`src/rtl/cb_mod.sv`:
```
`default_nettype none
// ============================================================================
//  Module      : cb_mod
//  Description : Parametrised synchronous up/down modulus counter with
//                parallel load, synchronous set/clear, cascade carry-in/out
//                and a sticky overflow flag. Wrap or saturate at terminal.
//  Revision    : 1.0 - initial release
// ============================================================================
module cb_mod #(
    parameter int     WIDTH    = 8,
    parameter longint MODULUS  = 256,
    parameter bit     SATURATE = 1'b0
) (
    input  logic             clk,
    input  logic             sclr,
    input  logic             sset,
    input  logic             load,
    input  logic [WIDTH-1:0] din,
    input  logic             ena,
    input  logic             cin,
    input  logic             dir,
    output logic [WIDTH-1:0] cnt_qout,
    output logic             tc,
    output logic             cout,
    output logic             ovf
);

    // Comparisons are done one bit wider so MODULUS = 2**WIDTH is representable.
    localparam logic [WIDTH:0]   C_MOD_X = (WIDTH+1)'(MODULUS);
    localparam logic [WIDTH:0]   C_MAX_X = C_MOD_X - {{WIDTH{1'b0}}, 1'b1};
    localparam logic [WIDTH-1:0] C_MAX   = C_MAX_X[WIDTH-1:0];
    localparam logic [WIDTH-1:0] C_ONE   = {{(WIDTH-1){1'b0}}, 1'b1};

    logic [WIDTH-1:0] cnt_q, cnt_d;
    logic             ovf_q, ovf_d;

    logic [WIDTH:0]   w_q_x;
    logic [WIDTH:0]   w_din_x;
    logic             w_at_max;
    logic             w_at_zero;
    logic             w_din_ok;

    assign w_q_x     = {1'b0, cnt_q};
    assign w_din_x   = {1'b0, din};
    assign w_at_max  = (w_q_x == C_MAX_X);
    assign w_at_zero = (cnt_q == '0);
    assign w_din_ok  = (w_din_x < C_MOD_X);

    // Next-state selection: set, load, count, hold (clear is applied in the register).
    // Increment/decrement cannot overflow WIDTH bits because they are only
    // taken strictly inside the 0..MODULUS-1 range.
    always_comb begin
        cnt_d = cnt_q;
        ovf_d = ovf_q;
        if (sset) begin
            cnt_d = C_MAX;
        end else if (load) begin
            if (w_din_ok) begin
                cnt_d = din;
                ovf_d = 1'b0;
            end else begin
                cnt_d = C_MAX;
                ovf_d = 1'b1;
            end
        end else if (ena && cin) begin
            if (dir) begin
                if (w_at_max) begin
                    ovf_d = 1'b1;
                    if (!SATURATE) cnt_d = '0;
                end else begin
                    cnt_d = cnt_q + C_ONE;
                end
            end else begin
                if (w_at_zero) begin
                    ovf_d = 1'b1;
                    if (!SATURATE) cnt_d = C_MAX;
                end else begin
                    cnt_d = cnt_q - C_ONE;
                end
            end
        end
    end

    // State register; clear overrides every other control.
    always_ff @(posedge clk) begin
        if (sclr) begin
            cnt_q <= '0;
            ovf_q <= 1'b0;
        end else begin
            cnt_q <= cnt_d;
            ovf_q <= ovf_d;
        end
    end

    // Terminal count follows direction combinationally so cascades ripple in one cycle.
    assign tc       = cin & (dir ? w_at_max : w_at_zero);
    assign cout     = tc & ena;
    assign cnt_qout = cnt_q;
    assign ovf      = ovf_q;

endmodule
`default_nettype wire

```
`config.mk`:
```
export PLATFORM = asap7
export DESIGN_NAME = cb_mod
export DESIGN_NICKNAME = d
export VERILOG_FILES = /design/src/rtl/cb_mod.sv
export SDC_FILE = /design/constraint.sdc
export NUM_CORES = 1
export LEC_CHECK = 0
export ABC_AREA = 1
export BUFFER_PORTS_ARGS = -buffer_cell BUFx2_ASAP7_75t_R
export CAP_MARGIN = 0
export CORE_MARGIN = 1
export CORE_UTILIZATION = 45
export CORNER = WC
export CTS_CLUSTER_DIAMETER = 20
export DETAILED_ROUTE_END_ITERATION = 10
export PLACE_DENSITY_LB_ADDON = 0.15
export SYNTH_ARGS = -nofsm -noshare
export SYNTH_HDL_FRONTEND = slang
export SYNTH_SLANG_ARGS = --single-unit
```
`constraint.sdc`:
```
# times in ps, capacitances in fF
create_clock -name clk -period 480 [get_ports clk]
set_clock_uncertainty 5 [all_clocks]
set_input_delay 72 -clock clk [delete_from_list [all_inputs] [get_ports clk]]
set_output_delay 72 -clock clk [all_outputs]
set_load 5 [all_outputs]
```
## Word level (Yosys, flattened, before mapping)

Index checks and enable logic that the tools add are counted.

| word-level totals | value |
|---|---|
| output and inout bits | 11 |
| register bits after elaboration | 9 |
| bits of input ports | 15 |
| logic and storage cells | 30 |

| operators by class | value |
|---|---|
| equal/unequal tests | 2 |
| reductions and logical operators | 6 |
| mux-type cells | 14 |
| magnitude comparators | 1 |
| add/sub/neg operators | 2 |
| bitwise operators | 3 |

Operators by type and width:

| cell | number |
|---|---|
| 2-to-1 mux 8 bit | 7 |
| less-than comparator 8 x 9 -> 1 bit, second input constant | 1 |
| adder 8 x 1 -> 8 bit, second input constant | 1 |
| == test 8 bit, second input constant | 1 |
| logical NOT 8 bit | 1 |
| subtractor 8 x 1 -> 8 bit, second input constant | 1 |
| 2-to-1 mux 1 bit | 7 |
| nonzero test 3 bit | 2 |
| AND reduction 4 bit | 1 |
| inequality test 3 x 2 -> 1 bit, second input constant | 1 |
| AND 1 bit | 2 |
| nonzero test 2 bit | 1 |
| logical AND 1 bit | 1 |
| inverter 1 bit | 1 |

## Logic depth before layout (Yosys ltp)

Gate-level depths: netlist of run 1.

| depth | value |
|---|---|
| word-level depth | 6 |
| gate-level depth with buffers | 8 |

## Least setup slack after synthesis of run 1

No wires, ideal clock.

| timing | value |
|---|---|
| kind | flip-flop to output port |
| from | register cnt_q[6] (netlist: cnt_qout[6]) |
| to | output port cout |
| slack | 99.2 ps |
| path buffers | 1 |
| cell stages (with the launch flop) | 7 |
| arrival | 303.8 ps |
| cell sequence | DFFHQNx1 -> BUFx3 -> INVx2 -> AND2x2 -> NAND3x1 -> NAND2x1 -> AND4x1 |

| between the ends | value |
|---|---|
| word-level cells in the longest chain between the ends | 4 |
| elaborated cells on any way between the ends | 5 |

RTL lines:

| item | line | RTL |
|---|---|---|
| from (decl) | 34 | `logic [WIDTH-1:0] cnt_q, cnt_d;` |
| from (signal assigned) | 90 | `cnt_q <= cnt_d;` |
| == test 8 bit or logical NOT 8 bit (tied branches) | 45, 46 |  |
| 2-to-1 mux 1 bit * | 96 | `assign tc = cin & (dir ? w_at_max : w_at_zero);` |
| AND 1 bit * | 96 |  |
| AND 1 bit * | 97 | `assign cout = tc & ena;` |
| to (decl) | 24 | `output logic cout,` |

Every way passes the cells marked *; elsewhere a longest branch is shown, timed or not.

## Worst setup path in the final report of run 1

| timing | value |
|---|---|
| from | register cnt_q[1] (netlist: cnt_qout[1]) |
| to | output port cout |

Same word-level chain as after synthesis.

==> results.md, run 1 <==
* R2R Path Start: cnt_qout[1]
* Status: finished, final reports clean
* DRC at 0
* WL M4 at 27 µm
* Highest Clock Rate at 2160 MHz
* Filler Cell Count at 213
* First-pass GRT wire length at 504 µm
* Worst-path clk slew at 30 ps
* Commonest non-fill, non-tap cell in the layout: BUFx2
* Tcrit/Tclk final at 0.966
* Commonest non-fill, non-tap cells in the layout: 40 x BUFx2, 17 x INVx1, 17 x NOR2x1
* IO Count at 26
* HP Start: sclr
* Flop pwr share at 0.329
* Peak supply drop at 2020 µV
* CTS Sinks at 9
* RSZ-0062 raised after global routing: false
* CTS tree: built
* Gate power share at 0.473
* Hold EP: cnt_qout[3]
* Detailed-routing wirelength on M2 at 134 µm
* Critical path class: reg -> out
* Setup crit end kind: output port
* Synth warn at 1
* Reg-to-reg endpoint: cnt_qout[4]
* Area fraction of the dominant cell type after synthesis at 0.167
* WHS Path Cells at 2
* Post-route minimum period at 464 ps
* Routed via count at 1222
* Synth area leader: DFFHQNx1
* Wirelength per Cell at 1.47 µm
* Routed vias/inst at 5.66
* Slew headroom at 0.615
* CP Data Arrival Time at 387 ps
* Overall power at 65.9 µW
* Synth Net Count at 157
* Std cell rows at 21
* Routed WL at 318 µm
* Worst skew pair latency at 58 ps
* Setup TNS at 0 ps
* Initial Util at 0.471
* CTS H-Tree Depth at 1
* Hpwl dp at 246 µm
* CP Max Fanout at 6
* Register area share after synthesis at 0.167
* Final Hold Fails at 0
* Grt ovf at 0
* Cell Area, Synth at 15.7 µm²
* Least-Margin Pin Slew at 123 ps
* Antenna cells at 0
* Layout area overhead at 19.2%
* Die area at 62.6 µm²
* Synth top area cells: DFFHQNx1 17%, AOI21x1 10%, NOR2x1 9.5%
* Post-layout util at 0.562
* Max Slew Vio Count at 0
* Core area at 33.4 µm²
* Largest net degree at the start of global routing at 14
* Tot GR Track Use at 0.0667
* Layout cell share with drive strength beyond 1 at 0.420
* FF-to-FF path depth at 7
* # Max-Cap Violations at 0
* PD cells at 3510 mW/mm²
* Antenna Nets Post-Route at 0
* DR iter-0 viols at 15
* M3 WL post-DR at 143 µm
* Avg Inst Size Synth at 0.111 µm²
* Flop2flop setup slack at 117 ps
* TritonRoute pass-1 iters at 2
* CP Launch Type: register
* Share of total power in the clock network at 0.198
* Clock root buffer master: BUFx2
* Switching part of the total power at 0.412
* WP data required at 403 ps
* Power Internal at 38.6 µW
* Routability Congestion at 0.503
* Die outline width at 7.91 µm
* Final nets at 190
* Synth Instances at 142
* P_leak at 0.193 µW
* Vias in the first global route at 1192
* Seq cells post-synth at 9
* Final setup violation count at 0
* Post-synth cell types at 28
* HP Class: in -> reg
* TritonCTS Buffers at 3
* IO Port Bufs at 25
* NetSw at 27.1 µW
* Clk buf depth at 2
* Die Ht at 7.91 µm
sequential cells by signal (all words and copies together), names as in the netlist:
signal / flops
cnt_qout: 8
ovf: 1
worst max-delay path by stage:
stage / startpoint / end / slack [ps] / cells after the start
6_report: cnt_qout[1] / cout / 16 / 5
2_1_floorplan: cnt_qout[6] / cout / 99 / 6
3_5_place_dp: cnt_qout[2] / cout / 61 / 5
3_3_place_gp: cnt_qout[2] / cout / 65 / 5
4_1_cts: cnt_qout[5] / cout / 0.3 / 6
5_1_grt: cnt_qout[1] / cout / 1 / 5
cells by family (layout without fill, tap and decap cells):
group / count (synthesis) / after routing / share of synthesized area
simple gates: 50 / 50 / 0.324
compound gates: 47 / 47 / 0.323
buf+inv: 34 / 66 / 0.165
flops: 9 / 9 / 0.167
xor+xnor: 2 / 2 / 0.0204
timing repair:
action | in CTS | in global routing
hold buffers | 0 | 0
setup buffers | 0 | 9
endpoints found under the setup margin | 2 | 2
gates resized for setup | 3 | 1
worst max-delay path, cell delays in order (launching register included):
cell      delay (ps)
DFFHQNx2         123
NOR3x1            54
NAND3x1           34
NAND2x1           27
AND4x1            46
BUFx2             43
Yosys cell counts:
cell      number
AND2x2         3
AND3x1         2
AND4x1         2
AND4x2         1
AO21x1        12
AOI21x1       14
AOI221x1       1
BUFx12f        2
BUFx3          4
BUFx4          1
BUFx4f         1
BUFx6f         1
BUFx8          1
DFFHQNx1       9
INVx1         17
INVx2          6
INVx4          1
NAND2x1       13
NAND2x2        2
NAND3x1        4
NOR2x1        17
NOR2x2         2
NOR3x1         2
OA21x2         9
OAI21x1       11
OR2x2          1
OR3x1          1
XOR2x2         2
per-stage QoR:
step	hold WS, ps	setup WS [ps]	instances	instance area, µm²
floorplan	70.6	99.2	142	15.7
global placement	72.4	64.6	203	17.7
detailed placement	74.6	60.6	203	17.7
CTS	42.7	0.253	207	18.0
global route	43.7	1.26	216	18.7
finish	44.1	16.3	216	18.7
power groups by stage:
stage	logic [µW]	clock network, µW	registers [µW]
2_1_floorplan	28.5	0	20.3
3_3_place_gp	28.4	0	22.8
3_5_place_dp	28.4	0	22.9
4_1_cts	28.5	13.5	22.5
5_1_grt	32.7	13.9	21.8
6_report	31.1	13.0	21.7
area by class of cell:
type	instances	area [µm²]	share of cell area
flip-flops and latches	9	2.68	0.143
repair buffers	38	2.86	0.152
well taps	42	1.22	0.0653
multi-input cells	99	10.5	0.561
inverters	24	1.18	0.0630
clock buffers	4	0.292	0.0156
metal layers:
metal | vias up | global-route usage | share of wire
M1 | 519 | - | -
M2 | 640 | 0.150 | 0.42
M3 | 48 | 0.128 | 0.45
M4 | 15 | 0.0269 | 0.085
M5 | 0 | 0.0221 | 0.038
M6 | 0 | 0 | 0
M7 | - | 0 | 0
No activity file was read; power rests on OpenSTA's default activity.
==> run 2, diff against run 1 <==
==> constraint.sdc (replaced) <==
# times in ps, capacitances in fF
create_clock -name clk -period 480 [get_ports clk]
set_clock_uncertainty 5 [all_clocks]
set_input_delay 96 -clock clk [delete_from_list [all_inputs] [get_ports clk]]
set_output_delay 96 -clock clk [all_outputs]
set_load 5 [all_outputs]
==> run 2 against run 1 <==
Net effect:
- global-route usage is 0.14 points higher
- first-iteration DRC count rose by 20%
- clock-buffer cell count unchanged
- sequential power fell by 2%
- cell count is 1.4% higher
- die area is the same
- register-to-register slack lost 16 ps
- clock power is essentially flat
- critical path type unchanged
==> results.md, run 2 (same netlist as run 1, synthesis figures left out) <==
* Status: finished, final reports clean
* Core area at 33.4 µm²
* CP Max Fanout at 4
* Critical path class: reg -> out
* Placed instance area at 18.1 µm²
* WHS Path Cells at 2
* DRC at 0
* CTS Sinks at 9
* Highest Clock Rate at 2110 MHz
* Initial Util at 0.471
* Commonest non-fill, non-tap cells in the layout: 44 x BUFx2, 17 x INVx1, 17 x NOR2x1
* PD cells at 3500 mW/mm²
* CP top delay family: simple AND/OR/NAND/NOR gates
* Reg-to-reg endpoint: cnt_qout[4]
* Slew headroom at 0.601
* TritonCTS Buffers at 3
* Die outline width at 7.91 µm
* Layout cell share with drive strength beyond 1 at 0.412
* WP data required at 379 ps
* CP Launch Type: register
* Final Hold Fails at 0
* CTS H-Tree Depth at 1
* Least-Margin Pin Slew at 128 ps
* Worst Path Buf+Inv at 1
* Critical path origin: cnt_qout[4]
* GR Util M3 at 0.134
* TritonRoute pass-1 iters at 2
* Max stage delay cell, worst path: DFFHQNx2
* HP Class: in -> reg
* Max reg flops at 8
* IO Count at 26
* Grt ovf at 0
* IO Port Bufs at 25
* DR iter-0 viols at 18
* Final setup violation count at 0
* Routed via count at 1279
* Post-route cell area at 18.9 µm²
* CP Data Arrival Time at 372 ps
* Setup TNS at 0 ps
* Routed WL at 326 µm
* # Max-Cap Violations at 0
* Routability Congestion at 0.493
* Hold-fix buffers, CTS at 0
* Setup crit end kind: output port
* M2 global-route usage at 0.151
* Worst-path clk slew at 30 ps
* R2R Path Start: cnt_qout[2]
* Largest stage delay, worst path at 114 ps
* Tot GR Track Use at 0.0681
* CTS tree: built
* Post-route minimum period at 473 ps
* Vias in the first global route at 1237
* Hpwl dp at 257 µm
* Die area at 62.6 µm²
* Die Ht at 7.91 µm
* FF-to-FF path depth at 7
* Worst skew pair latency at 58 ps
* Std cell rows at 21
* Flop2flop setup slack at 101 ps
* Global routing's busiest layer: M2
* Largest net degree at the start of global routing at 14
* Cell depth of the worst setup path at 6
* Crit-path cells: NOR2x1 -> AND2x2 -> NAND3x1 -> NAND2x1 -> AND4x1 -> BUFx3
* Antenna Nets Post-Route at 0
* First-pass GRT wire length at 527 µm
* Peak supply drop at 1830 µV
* Layout area overhead at 19.8%
* Clock root buffer master: BUFx2
* P_leak at 0.195 µW
* Wirelength per Cell at 1.49 µm
* Worst Setup EP: cout
* Max Slew Vio Count at 0
* Commonest non-fill, non-tap cell in the layout: BUFx2
* Final nets at 193
* Antenna cells at 0
* Routed vias/inst at 5.84
* Clk buf depth at 2
* Global-route track usage on M4 at 0.0220
* Tcrit/Tclk final at 0.986
[run 2: cell count changes in the layout (fill, tap and decap cells not counted), sizes merged]
cell | before | now
BUF | 42 | 45
[run 2: worst reg2reg max path, delay by kind of cell (launching register included)]
| kind | cells | stage delay [ps] |
|---|---|---|
| flip-flops | 1 | 115 |
| AO/OA/AOI/OAI | 2 | 39 |
| buffers and inverters | 1 | 55 |
| XOR/XNOR | 1 | 53 |
| AND/OR/NAND/NOR | 3 | 94 |
[run 2: power by group]
| group | internal [µW] | switching [µW] | total, µW |
|---|---|---|---|
| logic | 12.9 | 18.5 | 31.5 |
| clock network | 6.55 | 6.63 | 13.2 |
| registers | 19.0 | 2.33 | 21.3 |
| total | 38.4 | 27.4 | 66.0 |
[run 2: worst min-delay path by stage]
stage                             end  from
final                     cnt_qout[3]  sclr
after global routing      cnt_qout[3]  sclr
after CTS                 cnt_qout[3]  sclr
after detailed placement          ovf   ovf
after global placement            ovf   ovf
after floorplan                   ovf   ovf
[run 2: metrics by stage]
step	instances	hold WS [ps]	setup WS (ps)	total power (µW)	util
after floorplan	142	70.6	59.8	48.8	-
after global placement	209	72.6	47.0	52.1	0.542
after detailed placement	209	73.1	44.4	52.3	0.542
after CTS	216	68.8	4.96	65.6	0.558
after global routing	219	67.6	-3.36	68.3	0.565
final	219	67.7	6.78	66.0	0.565
[run 2: final cells by class]
type / instances / area, µm²
Tap cell: 42 / 1.22
Inverter: 24 / 1.18
Sequential cell: 9 / 2.64
Timing Repair Buffer: 41 / 3.00
Multi-Input combinational cell: 99 / 10.5
Fill cell: 198 / 14.5
Clock buffer: 4 / 0.292
[run 2: timing repair]
item,4_1_cts,5_1_grt
pin swaps,0,2
resized for setup,1,1
setup endpoints to repair,2,2
setup buffers,3,3
[run 2: metal layers]
metal  wire length [µm]  share of wire
M2                  131           0.40
M3                  149           0.46
M4                   31          0.095
M5                   13          0.040
M6                    0              0
M7                    0              0
==> run 3, diff against run 2 <==
==> constraint.sdc (replaced) <==
# times in ps, capacitances in fF
create_clock -name clk -period 480 [get_ports clk]
set_clock_uncertainty 5 [all_clocks]
set_input_delay 24 -clock clk [delete_from_list [all_inputs] [get_ports clk]]
set_output_delay 24 -clock clk [all_outputs]
set_load 5 [all_outputs]
==> run 3 against run 2 <==
Net effect:
- first-iteration DRC count decreased by 22%
- routed wire length decreased by 4.3%
- register-to-register slack better by 2 ps
- critical path depth stayed put
==> results.md, run 3 (same netlist as run 1, synthesis figures left out) <==
* Status: finished, final reports clean
* Post-route minimum period at 458 ps
* Layout cell share with drive strength beyond 1 at 0.356
* Layout area overhead at 13.2%
* Highest Clock Rate at 2190 MHz
* Max stage delay cell, worst path: DFFHQNx1
* Post-CTS Repair Setup Buffers at 0
* Hold_ws at 8.29 ps
* Std cell rows at 21
* First-pass GRT wire length at 532 µm
* Vias in the first global route at 1271
* Slew headroom at 0.563
* RSZ-0062 raised after global routing: false
* Max Slew Vio Count at 0
* Worst skew pair latency at 59 ps
* Die area at 62.6 µm²
* Peak supply drop at 1990 µV
* Die Ht at 7.91 µm
* IO Port Bufs at 25
* Worst-path clk slew at 34 ps
* CP Data Arrival Time at 429 ps
* Tcrit/Tclk final at 0.953
* Final nets at 179
* Area of the multi-input gates at 10.5 µm²
* Antenna cells at 0
* Filler Cell Count at 200
* Routed vias/inst at 5.79
* HP Class: in -> reg
* TritonRoute pass-1 iters at 2
* CP Launch Type: register
* IO Count at 26
* Antenna Nets Post-Route at 0
* Routed WL at 312 µm
* Final Hold Fails at 0
* CTS H-Tree Depth at 1
* Wirelength per Cell at 1.52 µm
* Setup TNS at 0 ps
* NetSw at 26.9 µW
* Least-Margin Pin Slew at 140 ps
* WP data required at 451 ps
* CTS Sinks at 9
* Initial Util at 0.471
* Max reg flops at 8
* Commonest non-fill, non-tap cells in the layout: 31 x BUFx2, 17 x INVx1, 17 x NOR2x1
* Power Internal at 36.6 µW
* Dpl cells at 200
* Cts repair resizes at 0
* M2 global-route usage at 0.150
* DR iter-0 viols at 14
* CP Max Fanout at 6
* Grt ovf at 0
* Setup crit end kind: output port
* Clock root buffer master: BUFx2
* Die outline width at 7.91 µm
* GR Util M3 at 0.140
* Routed via count at 1186
* TritonCTS Buffers at 3
* PD cells at 3580 mW/mm²
* Global-route track usage on M4 at 0.0269
* Largest stage delay, worst path at 128 ps
* Clk buf depth at 2
* Share of total power in the clock network at 0.211
* Routability Congestion at 0.521
* Critical path class: reg -> out
* Crit-path cells: NOR2x1 -> AND2x2 -> NAND3x1 -> NAND2x1 -> AND4x1 -> BUFx2
* DRC at 0
* Commonest non-fill, non-tap cell in the layout: BUFx2
* Flop pwr share at 0.358
* Tot GR Track Use at 0.0692
* Final setup violation count at 0
* Sequential cell area at 2.62 µm²
* Hpwl dp at 244 µm
* Switching part of the total power at 0.422
* Gate power share at 0.431
* # Max-Cap Violations at 0
* Largest net degree at the start of global routing at 14
* Non-filler cells, final at 205
* P_leak at 0.178 µW
* Core area at 33.4 µm²
* CTS tree: built
* Global routing's busiest layer: M2
[run 3: power groups by stage]
stage	Clock (µW)	Sequential, µW	Combinational (µW)
2_1_floorplan	0	20.3	28.5
3_3_place_gp	0	23.3	27.4
3_5_place_dp	0	23.3	27.5
4_1_cts	13.6	22.8	27.7
5_1_grt	14.2	23.0	28.9
6_report	13.4	22.8	27.5
[run 3: path summary, 6_finish.rpt]
path               start          end  slack, ps  depth (start not counted)
max          cnt_qout[4]         cout         22                          6
min                 load          ovf          8                          3
max reg2reg  cnt_qout[0]  cnt_qout[7]        103                          7
min reg2reg          ovf          ovf         74                          1
[run 3: layout make-up]
| cell class | count | share of cell area |
|---|---|---|
| multi-input cells | 99 | 0.591 |
| flip-flops and latches | 9 | 0.147 |
| repair buffers | 27 | 0.111 |
| well taps | 42 | 0.0688 |
| inverters | 24 | 0.0663 |
| clock buffers | 4 | 0.0164 |
[run 3: what timing repair did]
action,CTS,global route
hold buffers,1,0
endpoints found under the setup margin,0,0
hold endpoints to repair,1,0
[run 3: worst max-delay path, delay by kind of cell, from the launching register on]
family | cells | cell delay [ps]
buffers and inverters | 1 | 44
DFF | 1 | 128
and+or+nand+nor | 5 | 195
[run 3: metrics by stage]
step | total power, µW | setup slack (ps) | instance area, µm² | utilization
2_1_floorplan | 48.8 | 147 | 15.7 | -
3_3_place_gp | 50.7 | 99.9 | 17.4 | 0.522
3_5_place_dp | 50.8 | 96.5 | 17.4 | 0.522
4_1_cts | 64.1 | 23.5 | 17.8 | 0.533
5_1_grt | 66.1 | 8.73 | 17.8 | 0.533
6_report | 63.7 | 22.4 | 17.8 | 0.533
[run 3: layer usage]
metal | wire length, µm | vias up
M7 | 0 | -
M5 | 11 | 0
M6 | 0 | 0
M3 | 145 | 73
M4 | 36 | 15
M1 | - | 497
M2 | 119 | 601
